`config.mk`:
```
export PLATFORM = ihp-sg13g2
export DESIGN_NAME = issue_ctl
export DESIGN_NICKNAME = d
export VERILOG_FILES = /design/src/rtl/issue_ctl.sv
export SDC_FILE = /design/constraint.sdc
export NUM_CORES = 1
export LEC_CHECK = 0
export BUFFER_PORTS_ARGS = -buffer_cell sg13g2_buf_2
export CAP_MARGIN = 0
export CORE_AREA = 24 24 100 133
export DETAILED_ROUTE_END_ITERATION = 8
export DIE_AREA = 0 0 124 157
export GPL_ROUTABILITY_DRIVEN = 0
export PLACE_DENSITY = 0.71
export SKIP_LAST_GASP = 1
export SYNTH_ARGS = -nofsm -noshare
export SYNTH_HDL_FRONTEND = slang
export SYNTH_SLANG_ARGS = --single-unit
```
`constraint.sdc`:
```
create_clock -name clk -period 1.3 [get_ports clk]
set_input_delay 0 -clock clk [delete_from_list [all_inputs] [get_ports clk]]
set_output_delay 0 -clock clk [all_outputs]
set_load 0.05 [all_outputs]
```
`src/rtl/issue_ctl.sv`:
```
// issue_ctl: in-order issue controller for the decode -> EX/MEM/WB boundary.
// A DEPTH-entry shift-register scoreboard tracks in-flight register writes.
// A decoded instruction is held back while one of its enabled sources is
// still pending, or while the single memory port is occupied. The oldest
// entry drives the register-file write strobe/address, and stall cycles are
// counted in a saturating 16-bit performance counter.
module issue_ctl #(
   parameter int DEPTH   = 3,   // issue -> register-file write stages, 2..8
   parameter int MEM_LAT = 2    // cycles the memory port is held per op, 1..15
) (
   input  logic        clk,
   input  logic        reset,
   input  logic        id_valid,
   input  logic        id_rden_a,
   input  logic        id_rden_b,
   input  logic        id_wren,
   input  logic [4:0]  id_rrdaddra,
   input  logic [4:0]  id_rrdaddrb,
   input  logic [4:0]  id_rwraddrd,
   input  logic        id_memen,
   input  logic        halt,
   output logic        id_ready,
   output logic        stall,
   output logic        issue,
   output logic        mem_busy,
   output logic        wb_valid,
   output logic [4:0]  wb_addr,
   output logic [15:0] hazard_cnt
);

   // Value loaded into the memory-port counter when a memory op issues;
   // the port is then busy for MEM_LAT-1 further cycles.
   localparam logic [3:0] MEM_LOAD = 4'(MEM_LAT - 1);

   // Scoreboard: index N is pipeline stage N after issue (N = DEPTH-1 is WB).
   logic [DEPTH-1:0] vld_p;
   logic [DEPTH-1:0] wren_p;
   logic [4:0]       addr_p [DEPTH];

   logic [3:0]       mem_cnt;
   logic [15:0]      hazard_cnt_q;
   logic             match_a;
   logic             match_b;
   logic             reg_hazard;
   logic             mem_hazard;

   // Saturating increment: holds at all-ones instead of wrapping to zero.
   function automatic logic [15:0] sat_inc16(input logic [15:0] v);
      return (v == 16'hFFFF) ? v : (v + 16'd1);
   endfunction

   // Source-register match against every in-flight entry, writeback included
   // (the register file has no bypass, so a WB-stage write is still pending).
   always_comb begin
      match_a = 1'b0;
      match_b = 1'b0;
      for (int i = 0; i < DEPTH; i++) begin
         if (vld_p[i] && wren_p[i] && (addr_p[i] == id_rrdaddra)) match_a = 1'b1;
         if (vld_p[i] && wren_p[i] && (addr_p[i] == id_rrdaddrb)) match_b = 1'b1;
      end
   end

   // Hazard and handshake decode; halt gates acceptance but not stall.
   always_comb begin
      reg_hazard = (id_rden_a & match_a) | (id_rden_b & match_b);
      mem_hazard = id_memen & (mem_cnt != 4'd0);
      stall      = id_valid & (reg_hazard | mem_hazard);
      id_ready   = id_valid & ~stall & ~halt;
   end

   // Decode -> stage 0 boundary, then one-stage-per-clock shift toward WB;
   // a bubble enters stage 0 whenever nothing is accepted.
   always_ff @(posedge clk or negedge reset) begin
      if (!reset) begin
         vld_p  <= '0;
         wren_p <= '0;
         for (int i = 0; i < DEPTH; i++) addr_p[i] <= 5'd0;
      end else begin
         vld_p     <= {vld_p[DEPTH-2:0], id_ready};
         wren_p    <= {wren_p[DEPTH-2:0], id_ready & id_wren};
         addr_p[0] <= id_ready ? id_rwraddrd : 5'd0;
         for (int i = 1; i < DEPTH; i++) addr_p[i] <= addr_p[i-1];
      end
   end

   // Memory-port occupancy: reload on a memory issue, otherwise count down.
   always_ff @(posedge clk or negedge reset) begin
      if (!reset) begin
         mem_cnt <= 4'd0;
      end else if (id_ready && id_memen) begin
         mem_cnt <= MEM_LOAD;
      end else if (mem_cnt != 4'd0) begin
         mem_cnt <= mem_cnt - 4'd1;
      end
   end

   // Performance counter of stall cycles (halt does not suppress counting).
   always_ff @(posedge clk or negedge reset) begin
      if (!reset) begin
         hazard_cnt_q <= 16'd0;
      end else if (stall) begin
         hazard_cnt_q <= sat_inc16(hazard_cnt_q);
      end
   end

   // Stage 0 is the EX launch; stage DEPTH-1 is the register-file write.
   assign issue      = vld_p[0];
   assign wb_valid   = vld_p[DEPTH-1] & wren_p[DEPTH-1];
   assign wb_addr    = addr_p[DEPTH-1];
   assign mem_busy   = (mem_cnt != 4'd0);
   assign hazard_cnt = hazard_cnt_q;

endmodule

```
---- Word level (Yosys, flattened, before mapping) ----
Cells that the tools add are included.
cells by class
  $add $sub $neg .......................... 2
  eq/ne operators ......................... 7
  multiplexer cells ....................... 9
  bitwise operators ....................... 13
  reduce and logical (&&, ||, !) cells .... 13
operators with widths
  cell                                               number
  == test 5 bit                                      6
  adder 16 x 1 -> 16 bit (second input constant)     1
  == test 16 bit (second input constant)             1
  logical AND 1 bit                                  10
  bitwise AND 1 bit                                  8
  2-to-1 mux 4 bit                                   2
  2-to-1 mux 1 bit                                   6
  2-to-1 mux 5 bit                                   1
  nonzero test 4 bit                                 1
  subtractor 4 x 1 -> 4 bit (second input constant)  1
  NOT 1 bit                                          3
  OR 1 bit                                           2
  AND reduction 2 bit                                1
  nonzero test 2 bit                                 1
word-level totals
  register bits after elaboration ......... 41
  output and inout bits ................... 26

---- Longest topological paths before layout ----
Gate-level depths: netlist of run 1.
  depth in word-level cells ............... 14
  mapped depth ............................ 8
  gate-level depth less buffers ........... 6

---- Worst setup path before layout of run 1 ----
Ideal clock, no wire load.
  path kind ............................... flip-flop to flip-flop
  from .................................... register mem_cnt[0]
  to ...................................... register addr_p[10] (netlist name)
  library setup time ...................... 117 ps
  data arrival time ....................... 1400 ps
  data required time ...................... 1183 ps
  setup slack ............................. -217 ps
  stages on the path, launching flop included .. 9
  path buffers ............................ 2
  clock period less this slack ............ 1517 ps
  cell sequence ........................... dfrbpq_1 nor4_1 inv_1 a22oi_1 and4_1 buf_8 and2_1 buf_2 and2_1
on the way
  longest elaborated chain between the ends .. 8
ends and longest elaborated chain
  item                            line  RTL
  start, declared                 40    logic [3:0] mem_cnt;
  start signal, assigned          93    mem_cnt <= mem_cnt - 4'd1;
  nonzero test 4 bit              n/a
  net mem_busy                    25    output logic mem_busy,
  bitwise AND 1 bit               66    mem_hazard = id_memen & (mem_cnt != 4'd0);
  OR 1 bit                        67    stall = id_valid & (reg_hazard | mem_hazard);
  bitwise AND 1 bit               67
  NOT 1 bit                       68    id_ready = id_valid & ~stall & ~halt;
  bitwise AND 1 bit (2 in a row)  68
  net id_ready                    22    output logic id_ready,
  2-to-1 mux 5 bit                81    addr_p[0] <= id_ready ? id_rwraddrd : 5'd0;
  end, declared                   38    logic [4:0] addr_p [DEPTH];
The timed path passes the listed nets, and every way through them passes these cells.
A chain may end at the register's enable or synchronous reset.

---- Final worst setup path of run 1 ----
  from .................................... register addr_p[7] (netlist name)
  to ...................................... register hazard_cnt_q[8] (netlist: hazard_cnt[8])
on the way
  longest elaborated chain between the ends .. 9
  elaborated cells on any way between the ends .. 14
  classes of those cells .................. eq/ne: 2; mux: 4; bitwise: 5; reduce/logical: 3
ends and longest elaborated chain
  item                                                     line    RTL
  == test 5 bit, on equally long branches                  58, 59
  logical AND 1 bit, on equally long branches              58, 59
  2-to-1 mux 1 bit, on equally long branches (2 in a row)  58, 59
  bitwise AND 1 bit                                        65      reg_hazard = (id_rden_a & match_a) | (id_rden_b & match_b);
  OR 1 bit *                                               65
  OR 1 bit *                                               67
  bitwise AND 1 bit *                                      67
  AND reduction 2 bit (no source line) *                   n/a
  end signal, assigned                                     102     hazard_cnt_q <= sat_inc16(hazard_cnt_q);
  end, declared                                            41      logic [15:0] hazard_cnt_q;
Every way passes the cells marked *; elsewhere a longest branch is shown, timed or not.

==> implementation parameters, run 1 <==
Parameter                              Value

Outcome
  Result of the run    complete, but fails checks
  Failing checks    setup timing

Worst setup path
  R2r setup slk    -0.009 ns
  Max FO, Critical Path    5
  Required arrival time at the worst endpoint    1.40 ns
  Arrival time at the worst endpoint    1.41 ns
  Type of destination of the critical path    flop
  Type of the worst setup path    reg -> reg
  Startpoint class of the critical path    flop

STA
  Crit share post-route    1.01
  Final critical-path setup slack    -0.00929 ns
  Slew Limit Headroom    0.905
  Max-slew violation count    0
  Number of max-fanout violations in the final report    0
  Final sum of negative setup slack    -0.0124 ns
  Hold violation count in the final report    0
  Actual transition at the worst max-transition pin    0.238 ns
  Post-Route Skew    0.00721 ns
  Highest clock rate    764 MHz
  Setup violators final    2
  Worst hold slack    0.0101 ns
  Unrepaired setup endpoints after global routing    true
  Clock period minus worst slack    1.31 ns

Detailed routing
  Number of optimization iterations in the first detailed-route pass    4
  DRC    0
  Number of vias after detailed routing    1498
  Metal2 routed wirelength after detailed routing    4.25 mm
  Wire length after detailed routing    7.16 mm
  Per-cell via count in the routed design    5.41
  Number of nets still failing antenna checks after routing    0
  Detail Route Metal4 WL    97 µm
  Routed length per placed instance    25.8 µm
  Initial DRC Count    113
  Metal3 Wirelength    2.81 mm

Synth
  Number of standard cells after synthesis    177
  Number of warning messages in the yosys log    1
  Total standard cell area after synthesis    3540 µm²
  Mean Syn Cell Area    20.0 µm²
  Seq cells post-synth    41
  Post-synth top area share    0.568
  Net count after synthesis    200
  Leading area contributor after synthesis    dfrbpq_1
  Distinct cells, synth    24
  Largest cells by area after synthesis    dfrbpq_1 (57%), xor2_1 (12%), xnor2_1 (4.9%)
  Sequential element share of the synthesized area    0.568

Floorplan
  Chip Height    157 µm
  Horizontal extent of the die    124 µm
  Core box area    8030 µm²
  Area of the die    19500 µm²
  Tap cell instance count    0
  Count of boundary I/O pins    49
  Std-Cell Rows    28
  Starting Density    0.441

Place
  # placed instances    238
  Standard cell area after detailed placement    4070 µm²
  Post-DP HPWL    5.40 mm
  Port Buf Inserts    48

GRT
  Global routing's busiest layer    Metal2
  Global-route usage over all layers    0.0502
  Metal4 track demand over resource    0
  Via count of the first global-routing pass    1567
  Largest net degree at the start of global routing    9
  Metal3 track demand over resource in global routing    0.0711
  Global-route wire length before repair    10.5 mm
  Overall overflow remaining after global route    0
  Number of antenna violations at the first check in global routing    0
  Metal2 Track Usage GR    0.139

Clock network
  Clock-pin slew on the worst setup and hold paths    0.05 ns
  TritonCTS clock tree    done
  Clock latency reported for the late side of the worst-skew pair    0.22 ns
  Max Buffers Root-to-Sink    2
  Maximum level of the CTS H-tree    3
  Number of clock sinks seen by CTS    41
  Total CTS buffers    9
  Root buf cell    buf_4

Cells and area
  Final cell count without fillers    277
  Syn-to-layout area delta    33.4%
  Post-Layout Inst Area    4720 µm²
  Share of layout cells above drive strength 1    0.390
  Antenna cells    0
  Net count reported at finish    295

Worst hold path
  Class of the worst hold path    in -> async

Power
  Power density normalized to cell area    757 nW/µm²
  Tot Pwr    3.57 mW
  Worst ir drop on vdd    9.15 mV
  Leakage component of the power    233 nW

Job
  Number of maximum-capacitance violations    0
final timing paths:
| path | startpoint | endpoint | cells after the start |
|---|---|---|---|
| worst max-delay path | addr_p[7] | hazard_cnt[8] | 8 |
| worst min-delay path | reset | addr_p[9] | 1 |
| worst max register to register | addr_p[7] | hazard_cnt[8] | 8 |
| worst min register to register | vld_p[1] | vld_p[2] | 0 |
| max in group asynchronous | reset | hazard_cnt[7] | 2 |
| min in group clk | halt | mem_cnt[0] | 4 |
per-layer routing:
layer | part of all wire | vias to the layer above
Metal4 | 0.014 | 0
Metal3 | 0.39 | 19
Metal1 | - | 825
Metal5 | 0 | -
Metal2 | 0.59 | 654
registers in the layout, indices dropped and copies added (netlist names):
signal,count
wb_addr,5
wren_p,3
vld_p,3
hazard_cnt,16
mem_cnt,4
addr_p,10
cells in the final DEF, fill, tap and decap left out:
master and n:
xnor2_1 12, o21ai_1 1, dlygate4sd3_1 7, xor2_1 30, a22oi_1 3, inv_2 1
buf_2 51, mux2_1 3, nor2_1 5, nand4_1 5, and2_2 1, inv_1 15
and4_1 2, nand2_1 5, a21oi_1 1, nor2_2 3, nor3_1 1, a21o_1 2
or2_1 1, nor2b_2 1, nand3_1 6, and2_1 9, nor3_2 8, a21oi_2 1
and4_2 1, and3_1 3, nor2b_1 4, buf_8 4, nor4_2 10, buf_1 30
dfrbpq_1 24, dfrbpq_2 17, buf_4 9, nand2_2 1
per-stage QoR:
step	worst slack (ns)	util
floorplan	0.0144	-
global placement	0.00178	0.507
detailed placement	-0.0587	0.507
CTS	-0.0262	0.553
global route	-0.0983	0.588
finish	-0.00929	0.588
report_power, final:
group / internal, mW / total (mW) / switching (mW)
Sequential: 1.96 / 2.06 / 0.0954
Combinational: 0.373 / 0.944 / 0.571
Clock: 0.271 / 0.575 / 0.304
synthesized netlist by cell type:
cell type and instances:
nor2_1 8, buf_2 1, a22oi_1 3, buf_8 2, mux2_1 3, nor3_1 9
nor2b_1 5, or2_1 1, and4_1 3, and2_1 10, inv_1 9, and3_1 3
nor4_1 9, o21ai_1 1, nand4_1 5, nor4_2 1, buf_1 5, xor2_1 30
a21oi_1 2, nand3_1 6, a21o_1 2, xnor2_1 12, nand2_1 6, dfrbpq_1 41
kinds of logic after synthesis:
logic type                count (synthesis)  synth area share
and+or+nand+nor                          66             0.181
xor gates and xnor gates                 42             0.172
DFF                                      41             0.568
buffers and inverters                    17            0.0400
AOI/OAI and AO/OA                         8            0.0241
muxes                                     3            0.0154
area by class of cell:
cell class / instances / area, µm²
timing repair buffer: 92 / 889
clock buffer: 9 / 131
fill: 442 / 3310
inverter: 9 / 50.8
sequential: 41 / 2040
clock inverter: 7 / 38.1
multi-input combinational: 119 / 1570
critical path, cell delays in order (launching register included):
cell and delay (ns):
dfrbpq_2 0.20, xor2_1 0.11, nor4_2 0.14, nand4_1 0.11, and4_2 0.15, buf_1 0.08
buf_1 0.14, nor3_2 0.13, xor2_1 0.13
what timing repair did:
item | in CTS | in global routing
setup endpoints to repair | 9 | 24
pin swaps | 0 | 23
hold buffers | 7 | 0
resized for setup | 11 | 31
setup buffers | 2 | 14
cloned | 0 | 0
hold endpoints to repair | 7 | 0
No activity file was read; power rests on OpenSTA's default activity.
==> run 2: changes to the inputs <==
CTS_BUF_LIST = sg13g2_buf_4   (was default)
PLACE_DENSITY = default   (was 0.71)
PLACE_DENSITY_LB_ADDON = 0.1   (was default)
==> run 2 against run 1 <==
  * The flow now finishes without violations
  * Combinational power down 2.8%
  * Sequential power about the same
  * Non-clock buffer count down 7
  * Clock-buffer cell count unchanged
  * Design area down 1.5%
  * Maximum frequency up 2.0%
  * First-iteration DRC count up 6.2%
  * Die area unchanged
  * Core utilization down 0.90 points
  * Via count up 2.6%
  * Critical path depth down 1
  * Critical path type unchanged
  * Critical endpoint is now hazard_cnt[9]
==> implementation parameters, run 2 (same netlist as run 1, synthesis figures left out) <==
Parameter                              Value

Cells and area
  Flip-flop count of the largest register, all copies and words added    16 (unchanged)
  Syn-to-layout area delta    31.3% (was 33.4%)
  Most common library cell in the layout ignoring fill and taps    buf_2 (unchanged)
  Leading cell types in the layout, fill and taps excluded    buf_2 (47), xor2_1 (30), dfrbpq_1 (26) (was buf_2 (51), xor2_1 (30), buf_1 (30))
  Antenna cells    0 (unchanged)
  Final core utilization    0.579 (was 0.588)
  Net count reported at finish    288 (was 295)
  Final cell count without fillers    270 (was 277)
  Share of layout cells above drive strength 1    0.367 (was 0.390)

Job
  Number of maximum-capacitance violations    0 (unchanged)

STA
  Setup violators final    0 (was 2)
  Worst hold slack    0.0224 ns (was 0.0101 ns)
  Clock period minus worst slack    1.28 ns (was 1.31 ns)
  Number of max-fanout violations in the final report    0 (unchanged)
  Hold violation count in the final report    0 (unchanged)
  Slew Limit Headroom    0.907 (was 0.905)
  Crit share post-route    0.987 (was 1.01)
  Actual transition at the worst max-transition pin    0.232 ns (was 0.238 ns)
  Unrepaired setup endpoints after global routing    true (unchanged)
  Max-slew violation count    0 (unchanged)
  Highest clock rate    779 MHz (was 764 MHz)
  Post-Route Skew    0.00402 ns (was 0.00721 ns)

Floorplan
  Core box area    8030 µm² (unchanged)
  Tap cell instance count    0 (unchanged)
  Area of the die    19500 µm² (unchanged)
  Horizontal extent of the die    124 µm (unchanged)
  Std-Cell Rows    28 (unchanged)
  Count of boundary I/O pins    49 (unchanged)
  Starting Density    0.441 (unchanged)
  Chip Height    157 µm (unchanged)

Clock network
  Number of clock sinks seen by CTS    41 (unchanged)
  Max Buffers Root-to-Sink    2 (unchanged)
  Clock latency reported for the late side of the worst-skew pair    0.22 ns (about the same)
  Maximum level of the CTS H-tree    3 (unchanged)
  Total CTS buffers    9 (unchanged)
  TritonCTS clock tree    done (unchanged)
  Root buf cell    buf_4 (unchanged)
  Clock-pin slew on the worst setup and hold paths    0.05 ns (about the same)

Detailed routing
  Detail Route Metal4 WL    71 µm (was 97 µm)
  Wire length after detailed routing    7.44 mm (was 7.16 mm)
  Number of vias after detailed routing    1537 (was 1498)
  DRC    0 (unchanged)
  Number of nets still failing antenna checks after routing    0 (unchanged)
  Number of optimization iterations in the first detailed-route pass    4 (unchanged)
  Initial DRC Count    120 (was 113)
  Metal3 Wirelength    2.87 mm (was 2.81 mm)
  Metal2 routed wirelength after detailed routing    4.50 mm (was 4.25 mm)
  Routed length per placed instance    27.5 µm (was 25.8 µm)
  Highest metal layer with signal wires    Metal4 (unchanged)
  Per-cell via count in the routed design    5.69 (was 5.41)

Power
  Power density normalized to cell area    763 nW/µm² (was 757 nW/µm²)
  Worst ir drop on vdd    5.58 mV (was 9.15 mV)
  Leakage component of the power    241 nW (was 233 nW)

Worst setup path
  Type of destination of the critical path    flop (unchanged)
  Type of the worst setup path    reg -> reg (unchanged)
  Max FO, Critical Path    5 (unchanged)
  Required arrival time at the worst endpoint    1.40 ns (about the same)
  Startpoint class of the critical path    flop (unchanged)
  End of the worst register-to-register path    hazard_cnt[9] (was hazard_cnt[8])
  Arrival time at the worst endpoint    1.39 ns (was 1.41 ns)
  Cells on worst reg2reg path    7 (was 8)
  R2r setup slk    0.02 ns (was -0.009 ns)
  Reg-to-reg startpoint    hazard_cnt[7] (was addr_p[7])

Place
  Port Buf Inserts    48 (unchanged)
  Post-DP HPWL    5.54 mm (was 5.40 mm)
  # placed instances    233 (was 238)

GRT
  Via count of the first global-routing pass    1523 (was 1567)
  Overall overflow remaining after global route    0 (unchanged)
  Global-route usage over all layers    0.0521 (was 0.0502)
  Global-route wire length before repair    10.8 mm (was 10.5 mm)
  Number of antenna violations at the first check in global routing    0 (unchanged)
  Largest net degree at the start of global routing    9 (unchanged)

Worst hold path
  Class of the worst hold path    in -> async (unchanged)

Outcome
  Result of the run    finished, final reports clean (was complete, but fails checks)
==> run 2: how the worst max path moves through the flow <==
stage | startpoint | end | slack (ns) | depth (start not counted)
finish | hazard_cnt[7] | hazard_cnt[9] | 0.02 | 7
floorplan | mem_cnt[1] | addr_p[10] | 0.01 | 8
global route | mem_cnt[2] | id_ready | -0.08 | 6
detailed placement | wb_addr[2] | hazard_cnt[13] | -0.08 | 7
global placement | addr_p[7] | hazard_cnt[3] | -0.04 | 6
CTS | addr_p[9] | id_ready | -0.02 | 7
==> run 2: per-layer routing <==
layer | vias up | global-route usage
Metal1 | 808 | -
Metal2 | 709 | 0.149
Metal3 | 20 | 0.0705
Metal5 | - | 0
Metal4 | 0 | 0
==> run 2: where the power goes <==
group	switching, mW	total [mW]	internal (mW)
Combinational	0.554	0.918	0.364
Sequential	0.102	2.06	1.96
Clock	0.294	0.564	0.270
Total	0.950	3.55	2.60
==> run 2: final cells by class <==
class                           count  area (µm²)
Clock buffer                        9         131
Multi-Input combinational cell    119        1520
Timing Repair Buffer               85         869
Clock inverter                      7        38.1
Inverter                            9        50.8
Sequential cell                    41        2040
Fill cell                         427        3380
==> run 2: worst max-delay path, stage by stage, from the launching register on <==
cell and delay (ns):
dfrbpq_2 0.21, nand4_1 0.16, nor4_2 0.21, nand4_1 0.23, nand3_1 0.11, buf_8 0.10, nor3_2 0.03, xor2_1 0.10
==> run 2: repair_timing <==
action	CTS	global route
pin swaps	4	15
gates resized for setup	10	20
hold buffers	7	1
endpoints found under the hold margin	7	1
setup endpoints to repair	16	22
setup buffers	3	10
==> run 2: metrics by stage <==
| stage | setup TNS (ns) | power, mW | setup WS [ns] | area (µm²) |
|---|---|---|---|---|
| after global placement | -0.347 | 2.85 | -0.0447 | 4050 |
| after CTS | -0.0225 | 3.48 | -0.0208 | 4430 |
| final | 0 | 3.55 | 0.0165 | 4650 |
| after floorplan | 0 | 2.62 | 0.0144 | 3580 |
| after detailed placement | -0.557 | 2.87 | -0.0802 | 4050 |
| after global routing | -0.775 | 3.69 | -0.0784 | 4650 |
